## config.mk

```make
export PLATFORM = ihp-sg13g2
export DESIGN_NAME = jk_cmd_sequencer
export DESIGN_NICKNAME = d
export VERILOG_FILES = /design/src/rtl/jk_cmd_sequencer.sv
export SDC_FILE = /design/constraint.sdc
export NUM_CORES = 1
export LEC_CHECK = 0
export BUFFER_PORTS_ARGS = -buffer_cell sg13g2_buf_2
export CORE_MARGIN = 25
export CORE_UTILIZATION = 40
export DETAILED_ROUTE_END_ITERATION = 8
export SETUP_SLACK_MARGIN = 0.02
export SYNTH_ARGS = -nofsm -noshare
export SYNTH_HDL_FRONTEND = slang
export SYNTH_SLANG_ARGS = --single-unit
```

## constraint.sdc

```tcl
create_clock -name CLK -period 1.25 [get_ports CLK]
set_input_delay 0.25 -clock CLK [delete_from_list [all_inputs] [get_ports CLK]]
set_output_delay 0.25 -clock CLK [all_outputs]
set_load 0.02 [all_outputs]
```

## src/rtl/jk_cmd_sequencer.sv

```systemverilog
// Command sequencer feeding a jk_flip_flop: buffers HOLD/SET/RESET/TOGGLE commands
// in a FIFO and drives registered J/K for each command's duration.
module jk_cmd_sequencer #(
  parameter int DEPTH = 4,
  parameter int DUR_W = 8
) (
  input  logic             CLK,
  input  logic             RST,
  input  logic             cmd_valid,
  output logic             cmd_ready,
  input  logic [1:0]       cmd_op,
  input  logic [DUR_W-1:0] cmd_dur,
  output logic             J,
  output logic             K,
  output logic             q_model,
  output logic             done,
  output logic             busy
);

  localparam int AW = (DEPTH > 1) ? $clog2(DEPTH) : 1;
  localparam int CW = AW + 1;

  typedef enum logic {
    S_IDLE  = 1'b0,
    S_APPLY = 1'b1
  } state_e;

  typedef struct packed {
    logic [1:0]       op;
    logic [DUR_W-1:0] dur;
  } cmd_t;

  cmd_t             mem_q [DEPTH];
  logic [AW-1:0]    wptr_q, wptr_d;
  logic [AW-1:0]    rptr_q, rptr_d;
  logic [CW-1:0]    count_q, count_d;
  state_e           state_q, state_d;
  logic [DUR_W-1:0] cnt_q, cnt_d;
  logic             j_q, j_d;
  logic             k_q, k_d;
  logic             q_q, q_d;
  logic             done_q, done_d;
  logic             busy_q, busy_d;

  logic             push;
  logic             pop;
  logic             fifo_empty;
  cmd_t             head;
  logic [DUR_W-1:0] head_len;

  // Handshake: a command transfers on a posedge where cmd_valid && cmd_ready;
  // the producer holds op/dur stable until then. cmd_ready uses the pre-edge count.
  assign fifo_empty = (count_q == '0);
  assign cmd_ready  = !RST && (count_q != CW'(DEPTH));
  assign push       = cmd_valid && cmd_ready;
  assign head       = mem_q[rptr_q];
  assign head_len   = (head.dur == '0) ? DUR_W'(1) : head.dur;
  assign pop        = !fifo_empty && ((state_q == S_IDLE) || (cnt_q == DUR_W'(1)));

  // Op encoding maps straight onto J/K: op[0] drives J, op[1] drives K.
  always_comb begin
    state_d = state_q;
    cnt_d   = cnt_q;
    j_d     = j_q;
    k_d     = k_q;
    if (pop) begin
      state_d = S_APPLY;
      cnt_d   = head_len;
      j_d     = head.op[0];
      k_d     = head.op[1];
    end else if (state_q == S_APPLY) begin
      if (cnt_q > DUR_W'(1)) begin
        cnt_d = cnt_q - DUR_W'(1);
      end else begin
        state_d = S_IDLE;
        j_d     = 1'b0;
        k_d     = 1'b0;
      end
    end else begin
      j_d = 1'b0;
      k_d = 1'b0;
    end
  end

  always_comb begin
    wptr_d  = push ? (wptr_q + AW'(1)) : wptr_q;
    rptr_d  = pop  ? (rptr_q + AW'(1)) : rptr_q;
    count_d = count_q;
    case ({push, pop})
      2'b10:   count_d = count_q + CW'(1);
      2'b01:   count_d = count_q - CW'(1);
      default: count_d = count_q;
    endcase
  end

  // Mirror of the downstream flip-flop, one edge behind J/K.
  always_comb begin
    q_d = q_q;
    case ({j_q, k_q})
      2'b10:   q_d = 1'b1;
      2'b01:   q_d = 1'b0;
      2'b11:   q_d = ~q_q;
      default: q_d = q_q;
    endcase
  end

  always_comb begin
    done_d = (state_d == S_APPLY) && (cnt_d == DUR_W'(1));
    busy_d = (state_d == S_APPLY) || (count_d != '0);
  end

  always_ff @(posedge CLK) begin
    if (RST) begin
      state_q <= S_IDLE;
      cnt_q   <= '0;
      j_q     <= 1'b0;
      k_q     <= 1'b0;
      q_q     <= 1'b0;
      done_q  <= 1'b0;
      busy_q  <= 1'b0;
      wptr_q  <= '0;
      rptr_q  <= '0;
      count_q <= '0;
    end else begin
      state_q <= state_d;
      cnt_q   <= cnt_d;
      j_q     <= j_d;
      k_q     <= k_d;
      q_q     <= q_d;
      done_q  <= done_d;
      busy_q  <= busy_d;
      wptr_q  <= wptr_d;
      rptr_q  <= rptr_d;
      count_q <= count_d;
    end
  end

  always_ff @(posedge CLK) begin
    if (push) begin
      mem_q[wptr_q] <= {cmd_op, cmd_dur};
    end
  end

  assign J       = j_q;
  assign K       = k_q;
  assign q_model = q_q;
  assign done    = done_q;
  assign busy    = busy_q;

endmodule

```

==> qor.csv, run 1 <==
metric,value,unit
syn_area_per_cell,22.4,sq um
leakagePower,435,nW
multi_input_area,2220,sq um
p_switching,0.00165,W
finalSetupViolations,0,
fanout_violations,1,
ys_warn_count,1,
vias,2031,
grt_pass1_vias,2206,
route.metal3.wl,3920,microns
holdCritPathClass,primary input to flip-flop,
p_comb_share,26.9,%
seq_area_frac_synth,57.1,%
antenna_cells,0,
antenna_found_initial,0,
nFillCells,734,
end_kind,flip-flop,
drive_gt1_share,17.2,%
wire_per_inst,23.6,microns
dpl.hpwl,6630,microns
initial_core_util,41.2,%
routed_via_density,5.53,
clkTransAtPathRegs,0.03,ns
wl_metal2,4620,microns
outcome,finished with violations,
metal4_length,111,microns
fin_nets,381,
timing.slew.headroom,88.6,%
cp_max_fo,3,
grtUsageTotal,4.49,%
ant_nets,0,
cts_hold_buf,0,
nWellTaps,0,
rows,30,
drt_iter0_drc,93,
cts_tree,done,
syn_area,5410,sq um
dp_cells,345,
place_area,6240,sq um
violations,fanout limit,
clockBufferDepth,2,
regArea,3090,sq um
tightest_slew,0.286,ns
htree_levels,4,
total_power,0.00703,W
start_kind,flip-flop,
rsz0062_at_grt,yes,
final_cell_area,6750,sq um
totalWireLength,8650,microns
drv_slew,0,
crit_arrival,1.44,ns
synthTopCellsByArea,"dfrbpq_1 (57%), mux2_1 (13%), mux4_1 (7.0%)",
post-route-period-util,98.2,%
clock_latency,0.33,ns
power_frac_seq,51.6,%
clock_sinks,63,
maxCapViolations,0,
dr.pass1.iters,4,
place_congestion,0.464,
peakVddDrop,0.0251,V
hold_violations,0,
area_growth,24.8,%
drc,0,
io_pins,19,
gr-total-overflow,0,
synth.distinct_cells,32,
path_class,flip-flop to flip-flop,
required,1.47,ns
dieWidth,166,microns
finalClockSkew,0.00515,ns
p_sw_share,23.4,%
stdcell_count,367,
cts_buffers,17,
fin_crit,1.23,ns
utilization,51.4,%
synth_top_area_cell,dfrbpq_1,
fmax,814,MHz
die_h,166,microns
grt_max_degree,17,
fp.dieArea,27600,sq um
grt_pass1_wl,13900,microns
synth_top_area_share,57.1,%
clockPowerShare,21.5,%
syn-instance-count,241,
ys_ff_latch,63,
io_buffers,18,
synthFlopType,dfrbpq_1,
internal_power,0.00539,W
cts_root_buffer,buf_4,
p_per_area,1040,nW/um^2
core,13100,sq um
## power groups by stage
stage | logic, W | clock network (W) | registers [W]
floorplan | 0.00128 | 0 | 0.00362
global placement | 0.00174 | 0 | 0.00365
detailed placement | 0.00177 | 0 | 0.00365
CTS | 0.00180 | 0.00155 | 0.00363
global route | 0.00209 | 0.00165 | 0.00367
finish | 0.00189 | 0.00151 | 0.00363
## critical path, cell delays in order, from the launching register on
cell and delay [ns]:
dfrbpq_2 0.18, or4_1 0.23, or4_1 0.19, a21oi_2 0.13, mux2_2 0.21, nand3b_1 0.06
buf_1 0.08, nand2_1 0.04
## area by class of cell
cell class,instances,share of cell area [%]
clock inverters,1,0.0807
repair buffers,56,7.96
tie cells,63,6.78
multi-input cells,160,33.0
inverters,7,0.565
flip-flops and latches,63,45.8
clock buffers,17,5.81
## stage by stage
stage               hold slack, ns  setup TNS, ns  setup WS [ns]
detailed placement           0.311        -0.0190        -0.0190
finish                       0.131              0         0.0219
global placement             0.298              0         0.0254
global route                0.0892         -0.182        -0.0510
floorplan                    0.299              0         0.0237
CTS                          0.116              0         0.0209
## final timing paths
check | endpoint | start | depth (start not counted) | slack [ns]
worst min-delay path | mem_q[2][4] | cmd_dur[4] | 2 | 0.13
worst min register to register | mem_q[2][2] | mem_q[2][2] | 1 | 0.32
worst max register to register | count_q[1] | cnt_q[4] | 7 | 0.02
worst max-delay path | count_q[1] | cnt_q[4] | 7 | 0.02
## synth_stat cells, drive strengths merged (2+ instances only)
master and count:
a22oi 6, nor2b 4, xor2 4, buf 10
or2 3, nor2 17, nor4 2, a21o 2
nor3 6, nand4 3, inv 7, or4 3
nand2b 7, dfrbpq 63, mux2 41, xnor2 3
a21oi 13, nand2 15, o21ai 11, mux4 10
nand3 2, and2 4
## cell usage in the layout, fill, tap and decap left out, types with 3 or more instances in the layout
cell / instances
nand2_1: 12
xnor2_1: 3
a21oi_1: 11
or2_1: 3
and2_1: 3
nor3_1: 5
buf_8: 20
tiehi: 63
dfrbpq_1: 60
nand4_1: 3
xor2_1: 4
mux2_1: 40
nand2b_1: 7
or4_1: 3
mux4_1: 10
nand2_2: 3
nor2_1: 15
inv_1: 8
o21ai_1: 11
a22oi_1: 6
dfrbpq_2: 3
buf_1: 28
buf_4: 5
buf_2: 20
## timing repair
| item | CTS | global route |
|---|---|---|
| pin swaps | 1 | 8 |
| endpoints found under the setup margin | 5 | 34 |
| setup buffers | 1 | 3 |
| resized for setup | 2 | 14 |
## layer usage
metal	part of all wire, %	GRT usage [%]	vias up
Metal1	-	-	1115
Metal2	53	10.9	890
Metal3	45	7.44	26
Metal5	0	0	-
Metal4	1.3	0	0
## state kept, by name, indices dropped and copies added, names as in the netlist, named ones only
register and flops:
busy 1, wptr_q 2, J 1, count_q 3, cnt_q 8, K 1
rptr_q 2, q_model 1, mem_q 40, done 1, state_q 1
## cell families after synthesis
family	synth area share (%)
other cells	0.134
simple gates	11.2
buf+inv	2.75
flops	57.1
mux	20.8
xor+xnor	1.88
compound gates	6.07
Note: power is estimated with default switching activity, not from simulation.
==> run 2: changes to the inputs <==
==> constraint.sdc (replaced) <==
create_clock -name CLK -period 1 [get_ports CLK]
set_input_delay 0 -clock CLK [delete_from_list [all_inputs] [get_ports CLK]]
set_output_delay 0 -clock CLK [all_outputs]
set_load 0.02 [all_outputs]
==> run 2 against run 1 <==
The run ends with fanout limit, setup timing unresolved. Non-clock buffer count grew 71. Register-to-register slack lost 0.24 ns. Via count grew 18%. Utilization grew 7.6 points. Die area is the same. Maximum frequency grew 0.47%. Worst hold slack lost 0.034 ns. Clock power grew 38%. Clock skew is essentially flat. First-iteration DRC count shrank 15%. Wire length grew 12%. Final cell count grew 23%. Critical endpoint is now busy.
==> qor.csv, run 2 (synthesis gave the netlist of run 1 again) <==
metric,value,unit
totalWireLength,9660,microns
dieWidth,166,microns
final_cell_area,7740,sq um
multi_input_area,2250,sq um
clkTransAtPathRegs,0.03,ns
maxCapViolations,0,
nFillCells,676,
tightest_slew,0.190,ns
io_pins,19,
outcome,finished with violations,
grtUsageTotal,4.96,%
antenna_cells,0,
antenna_found_initial,0,
end_kind,flip-flop,
timing.hold.ws,0.0964,ns
wire_per_inst,21.4,microns
final_cell_mix,"buf_1 (87), tiehi (63), dfrbpq_1 (60)",
routed_via_density,5.30,
drc,0,
fmax,818,MHz
vias,2389,
area_growth,43.3,%
reg2reg_slack,-0.22,ns
slowest_stage,or4_1,
clockBufferDepth,2,
cp_max_fo,2,
cts_tree,done,
fin_crit,1.22,ns
rsz0062_at_grt,yes,
fanout_violations,1,
cp-endpoint,busy,
regMostFlops,mem_q,
drv_slew,0,
htree_levels,4,
drt_iter0_drc,79,
path_class,flip-flop to flip-flop,
post-route-period-util,122,%
crit_path_frequent_cell,or4_1,
worstHoldStart,cmd_valid,
dp_cells,389,
place_congestion,0.460,
cp_cell_sequence,or4_1 -> or4_1 -> a21oi_2 -> mux2_2 -> nand2b_1 -> nand4_1,
critPathLaunch,cnt_q[4],
fin_nets,452,
crit_arrival,1.43,ns
setup_ws,-0.222,ns
core,13100,sq um
r2r_cells,6,
critPathMaxStageDelay,0.22,ns
cts_root_buffer,buf_4,
fp.dieArea,27600,sq um
violations,"fanout limit, setup timing",
timing.slew.headroom,92.4,%
r2r_start,cnt_q[4],
gr-total-overflow,0,
rows,30,
drive_gt1_share,18.4,%
io_buffers,18,
place_area,6650,sq um
reg_top3,"mem_q x40, cnt_q x8, count_q x3",
dr.pass1.iters,4,
dpl.hpwl,6900,microns
final_common_cell,buf_1,
start_kind,flip-flop,
leakagePower,393,nW
grt_pass1_wl,15700,microns
cts_buffers,17,
initial_core_util,41.2,%
hold_violations,0,
finalClockSkew,0.00487,ns
grt_pass1_vias,2563,
clock_latency,0.33,ns
ant_nets,0,
finalSetupViolations,59,
rr_endpoint,busy,
peakVddDrop,0.0496,V
nWellTaps,0,
die_h,166,microns
regArea,3090,sq um
required,1.21,ns
holdCritPathClass,primary input to flip-flop,
largest_reg_flops,40,
stdcell_count,451,
grt_max_degree,17,
clock_sinks,63,
p_per_area,1260,nW/um^2
## run 2: changes by cell type in the layout (fill, tap and decap cells not counted), sizes merged
cell and delta:
dlygate4sd3 +12, buf +72
## run 2: area by class of cell
| type | count | share of cell area [%] |
|---|---|---|
| Clock buffer | 30 | 6.28 |
| Clock inverter | 1 | 0.0703 |
| Inverter | 7 | 0.515 |
| Multi-Input combinational cell | 160 | 29.1 |
| Sequential cell | 63 | 39.9 |
| Tie cell | 63 | 5.90 |
| Timing Repair Buffer | 127 | 18.2 |
## run 2: power by group
part	switching, W	internal [W]
sequential	0.000241	0.00429
clock	0.000741	0.00135
combinational	0.00134	0.00181
total	0.00233	0.00745
## run 2: worst min-delay path by stage
stage                       end  slack, ns  cells past startpoint
floorplan             cmd_ready       0.04                      1
global placement    mem_q[3][2]       0.22                      2
detailed placement  mem_q[3][1]       0.22                      2
CTS                  count_q[1]       0.08                      5
global route         count_q[1]       0.08                      5
finish               count_q[1]        0.1                      5
## run 2: repair_timing
action	CTS	global route
endpoints found under the hold margin	43	0
setup endpoints to repair	59	63
gates resized for setup	22	9
setup buffers	13	6
pin swaps	9	7
hold buffers	12	0
## run 2: critical path: cells and delay by family, from the launching register on
family	cells	cell delay, ns
AO/OA/AOI/OAI	1	0.11
flip-flops	1	0.18
multiplexers	1	0.21
AND/OR/NAND/NOR	4	0.59
## run 2: metal layers
| layer | vias up | routed length, microns | track usage [%] |
|---|---|---|---|
| Metal5 | - | 8 | 0 |
| Metal4 | 4 | 205 | 0.0796 |
| Metal3 | 39 | 4010 | 7.68 |
| Metal2 | 1068 | 5440 | 12.6 |
| Metal1 | 1278 | - | - |
## run 2: stage by stage
step	power, W	setup WS (ns)	util, %	TNS (ns)
2_1_floorplan	0.00617	-0.209	-	-3.88
3_3_place_gp	0.00712	-0.188	50.7	-5.28
3_5_place_dp	0.00716	-0.211	50.7	-6.36
4_1_cts	0.00961	-0.226	58.0	-5.20
5_1_grt	0.0103	-0.285	59.0	-11.22
6_report	0.00978	-0.222	59.0	-7.09
==> run 3: changes to the inputs <==
- CORE_UTILIZATION: 40 -> 59
- PLACE_DENSITY: unset -> 0.81
- clock period: 1 -> 1.23 ns (I/O delays scaled with it)
==> run 3 against run 2 <==
Largest power group unchanged. Flip-flop and latch count unchanged. Count of clock-buffer cells in the layout down 13. Cell area is 7.3% lower. Wire length decreased by 0.59%. The run still ends with fanout limit, setup timing unresolved. Non-clock buffer count down 42. Critical path type unchanged. Worst hold slack improved by 0.16 ns. Final cell count shrank 12%. First-iteration DRC count increased by 90%. Utilization is 24 points higher.
==> qor.csv, run 3 (synthesis gave the netlist of run 1 again) <==
metric,value,unit
outcome,finished with violations,
violations,"fanout limit, setup timing",
final_cell_area,7180,sq um
wire_per_inst,24.3,microns
crit_arrival,1.49,ns
vias,2281,
final_cell_mix,"tiehi (63), dfrbpq_1 (58), mux2_1 (40)",
required,1.44,ns
leakagePower,152,nW
multi_input_area,2260,sq um
dpl.hpwl,6720,microns
nFillCells,284,
post-route-period-util,104,%
tightest_slew,0.189,ns
clock_sinks,63,
utilization,83.3,%
drc,0,
grt_max_degree,17,
worst_hold_path.endpoint,mem_q[2][6],
fin_setup_tns,-0.218,ns
io_buffers,18,
antenna_cells,0,
cts_tree,done,
r2r_cells,8,
final_common_cell,tiehi,
reg_top3,"mem_q x40, cnt_q x8, count_q x3",
ant_nets,0,
reg2reg_slack,-0.05,ns
cp_num_buf_inv,2,
drive_gt1_share,21.0,%
worstHoldStart,cmd_dur[6],
whs_path_depth,3,
die_h,146,microns
largest_reg_flops,40,
routed_via_density,5.76,
place_area,6220,sq um
p_per_area,1050,nW/um^2
io_pins,19,
cp_top_family,simple AND/OR/NAND/NOR gates,
path_class,flip-flop to flip-flop,
initial_core_util,62.7,%
grtUsageTotal,6.14,%
critPathMaxStageDelay,0.21,ns
dr.pass1.iters,4,
regArea,3100,sq um
gr-total-overflow,0,
grt_pass1_wl,14500,microns
fin_crit,1.28,ns
fanout_violations,1,
crit_path_frequent_cell,or4_1,
r2r_start,cnt_q[7],
antenna_found_initial,0,
rr_endpoint,cnt_q[7],
cts_root_buffer,buf_4,
finalClockSkew,0.00492,ns
clockBufferDepth,2,
start_kind,flip-flop,
rows,24,
area_growth,32.8,%
htree_levels,4,
peakVddDrop,0.00897,V
grt_pass1_vias,2292,
finalSetupViolations,9,
totalWireLength,9610,microns
drt_iter0_drc,150,
maxCapViolations,0,
core,8620,sq um
end_kind,flip-flop,
fin_nets,410,
rsz0062_at_grt,yes,
fmax,784,MHz
slowest_stage,or4_1,
cts_buffers,17,
drv_slew,0,
total_power,0.00752,W
fp.dieArea,21200,sq um
place_congestion,0.484,
timing.slew.headroom,92.5,%
setup_ws,-0.0456,ns
cp_cell_sequence,or4_1 -> or4_1 -> a21oi_2 -> buf_2 -> buf_8 -> nand2_2 -> o21ai_1 -> and2_1,
timing.hold.ws,0.253,ns
cp_max_fo,4,
clock_latency,0.33,ns
clkTransAtPathRegs,0.03,ns
nWellTaps,0,
holdCritPathClass,primary input to flip-flop,
dieWidth,146,microns
regMostFlops,mem_q,
hold_violations,0,
## run 3: worst max-delay path by stage
stage	cells after the start	slack [ns]	from	to
2_1_floorplan	6	0.01	cnt_q[4]	busy
3_3_place_gp	6	-0.04	flip-flop	done
3_5_place_dp	6	-0.09	flip-flop	cnt_q[0]
4_1_cts	7	-0.03	cnt_q[4]	flip-flop
5_1_grt	8	-0.09	cnt_q[7]	cnt_q[7]
6_report	8	-0.05	cnt_q[7]	cnt_q[7]
## run 3: final cells by class
class	instances	share of cell area, %
Sequential cell	63	43.1
Multi-Input combinational cell	160	31.5
Timing Repair Buffer	85	12.9
Tie cell	63	6.37
Clock buffer	17	5.46
Inverter	7	0.556
Clock inverter	1	0.0758
## run 3: power breakdown
group / internal (W) / total, W / switching [W]
combinational: 0.00120 / 0.00227 / 0.00106
clock: 0.000980 / 0.00154 / 0.000556
sequential: 0.00349 / 0.00372 / 0.000226
## run 3: routing by layer
metal	vias up	track usage (%)	routed length (microns)
Metal2	1036	15.4	5290
Metal1	1180	-	-
Metal3	65	9.53	3910
Metal4	0	0.320	413
Metal5	-	0	0
## run 3: metrics by stage
step	setup WS, ns	instances
3_3_place_gp	-0.0435	349
6_report	-0.0456	396
5_1_grt	-0.0937	396
2_1_floorplan	0.0132	303
3_5_place_dp	-0.0918	349
4_1_cts	-0.0345	386
## run 3: repair_timing
action                                  CTS  global route
endpoints found under the setup margin   33            56
hold buffers                             12             0
hold endpoints to repair                 43             0
pin swaps                                 7            14
setup buffers                             8            11
resized for setup                        20            27
## run 3: tightest hold or removal path: stages
cell	delay [ns]
dlygate4sd3_1	0.34
buf_2	0.09
mux2_1	0.09
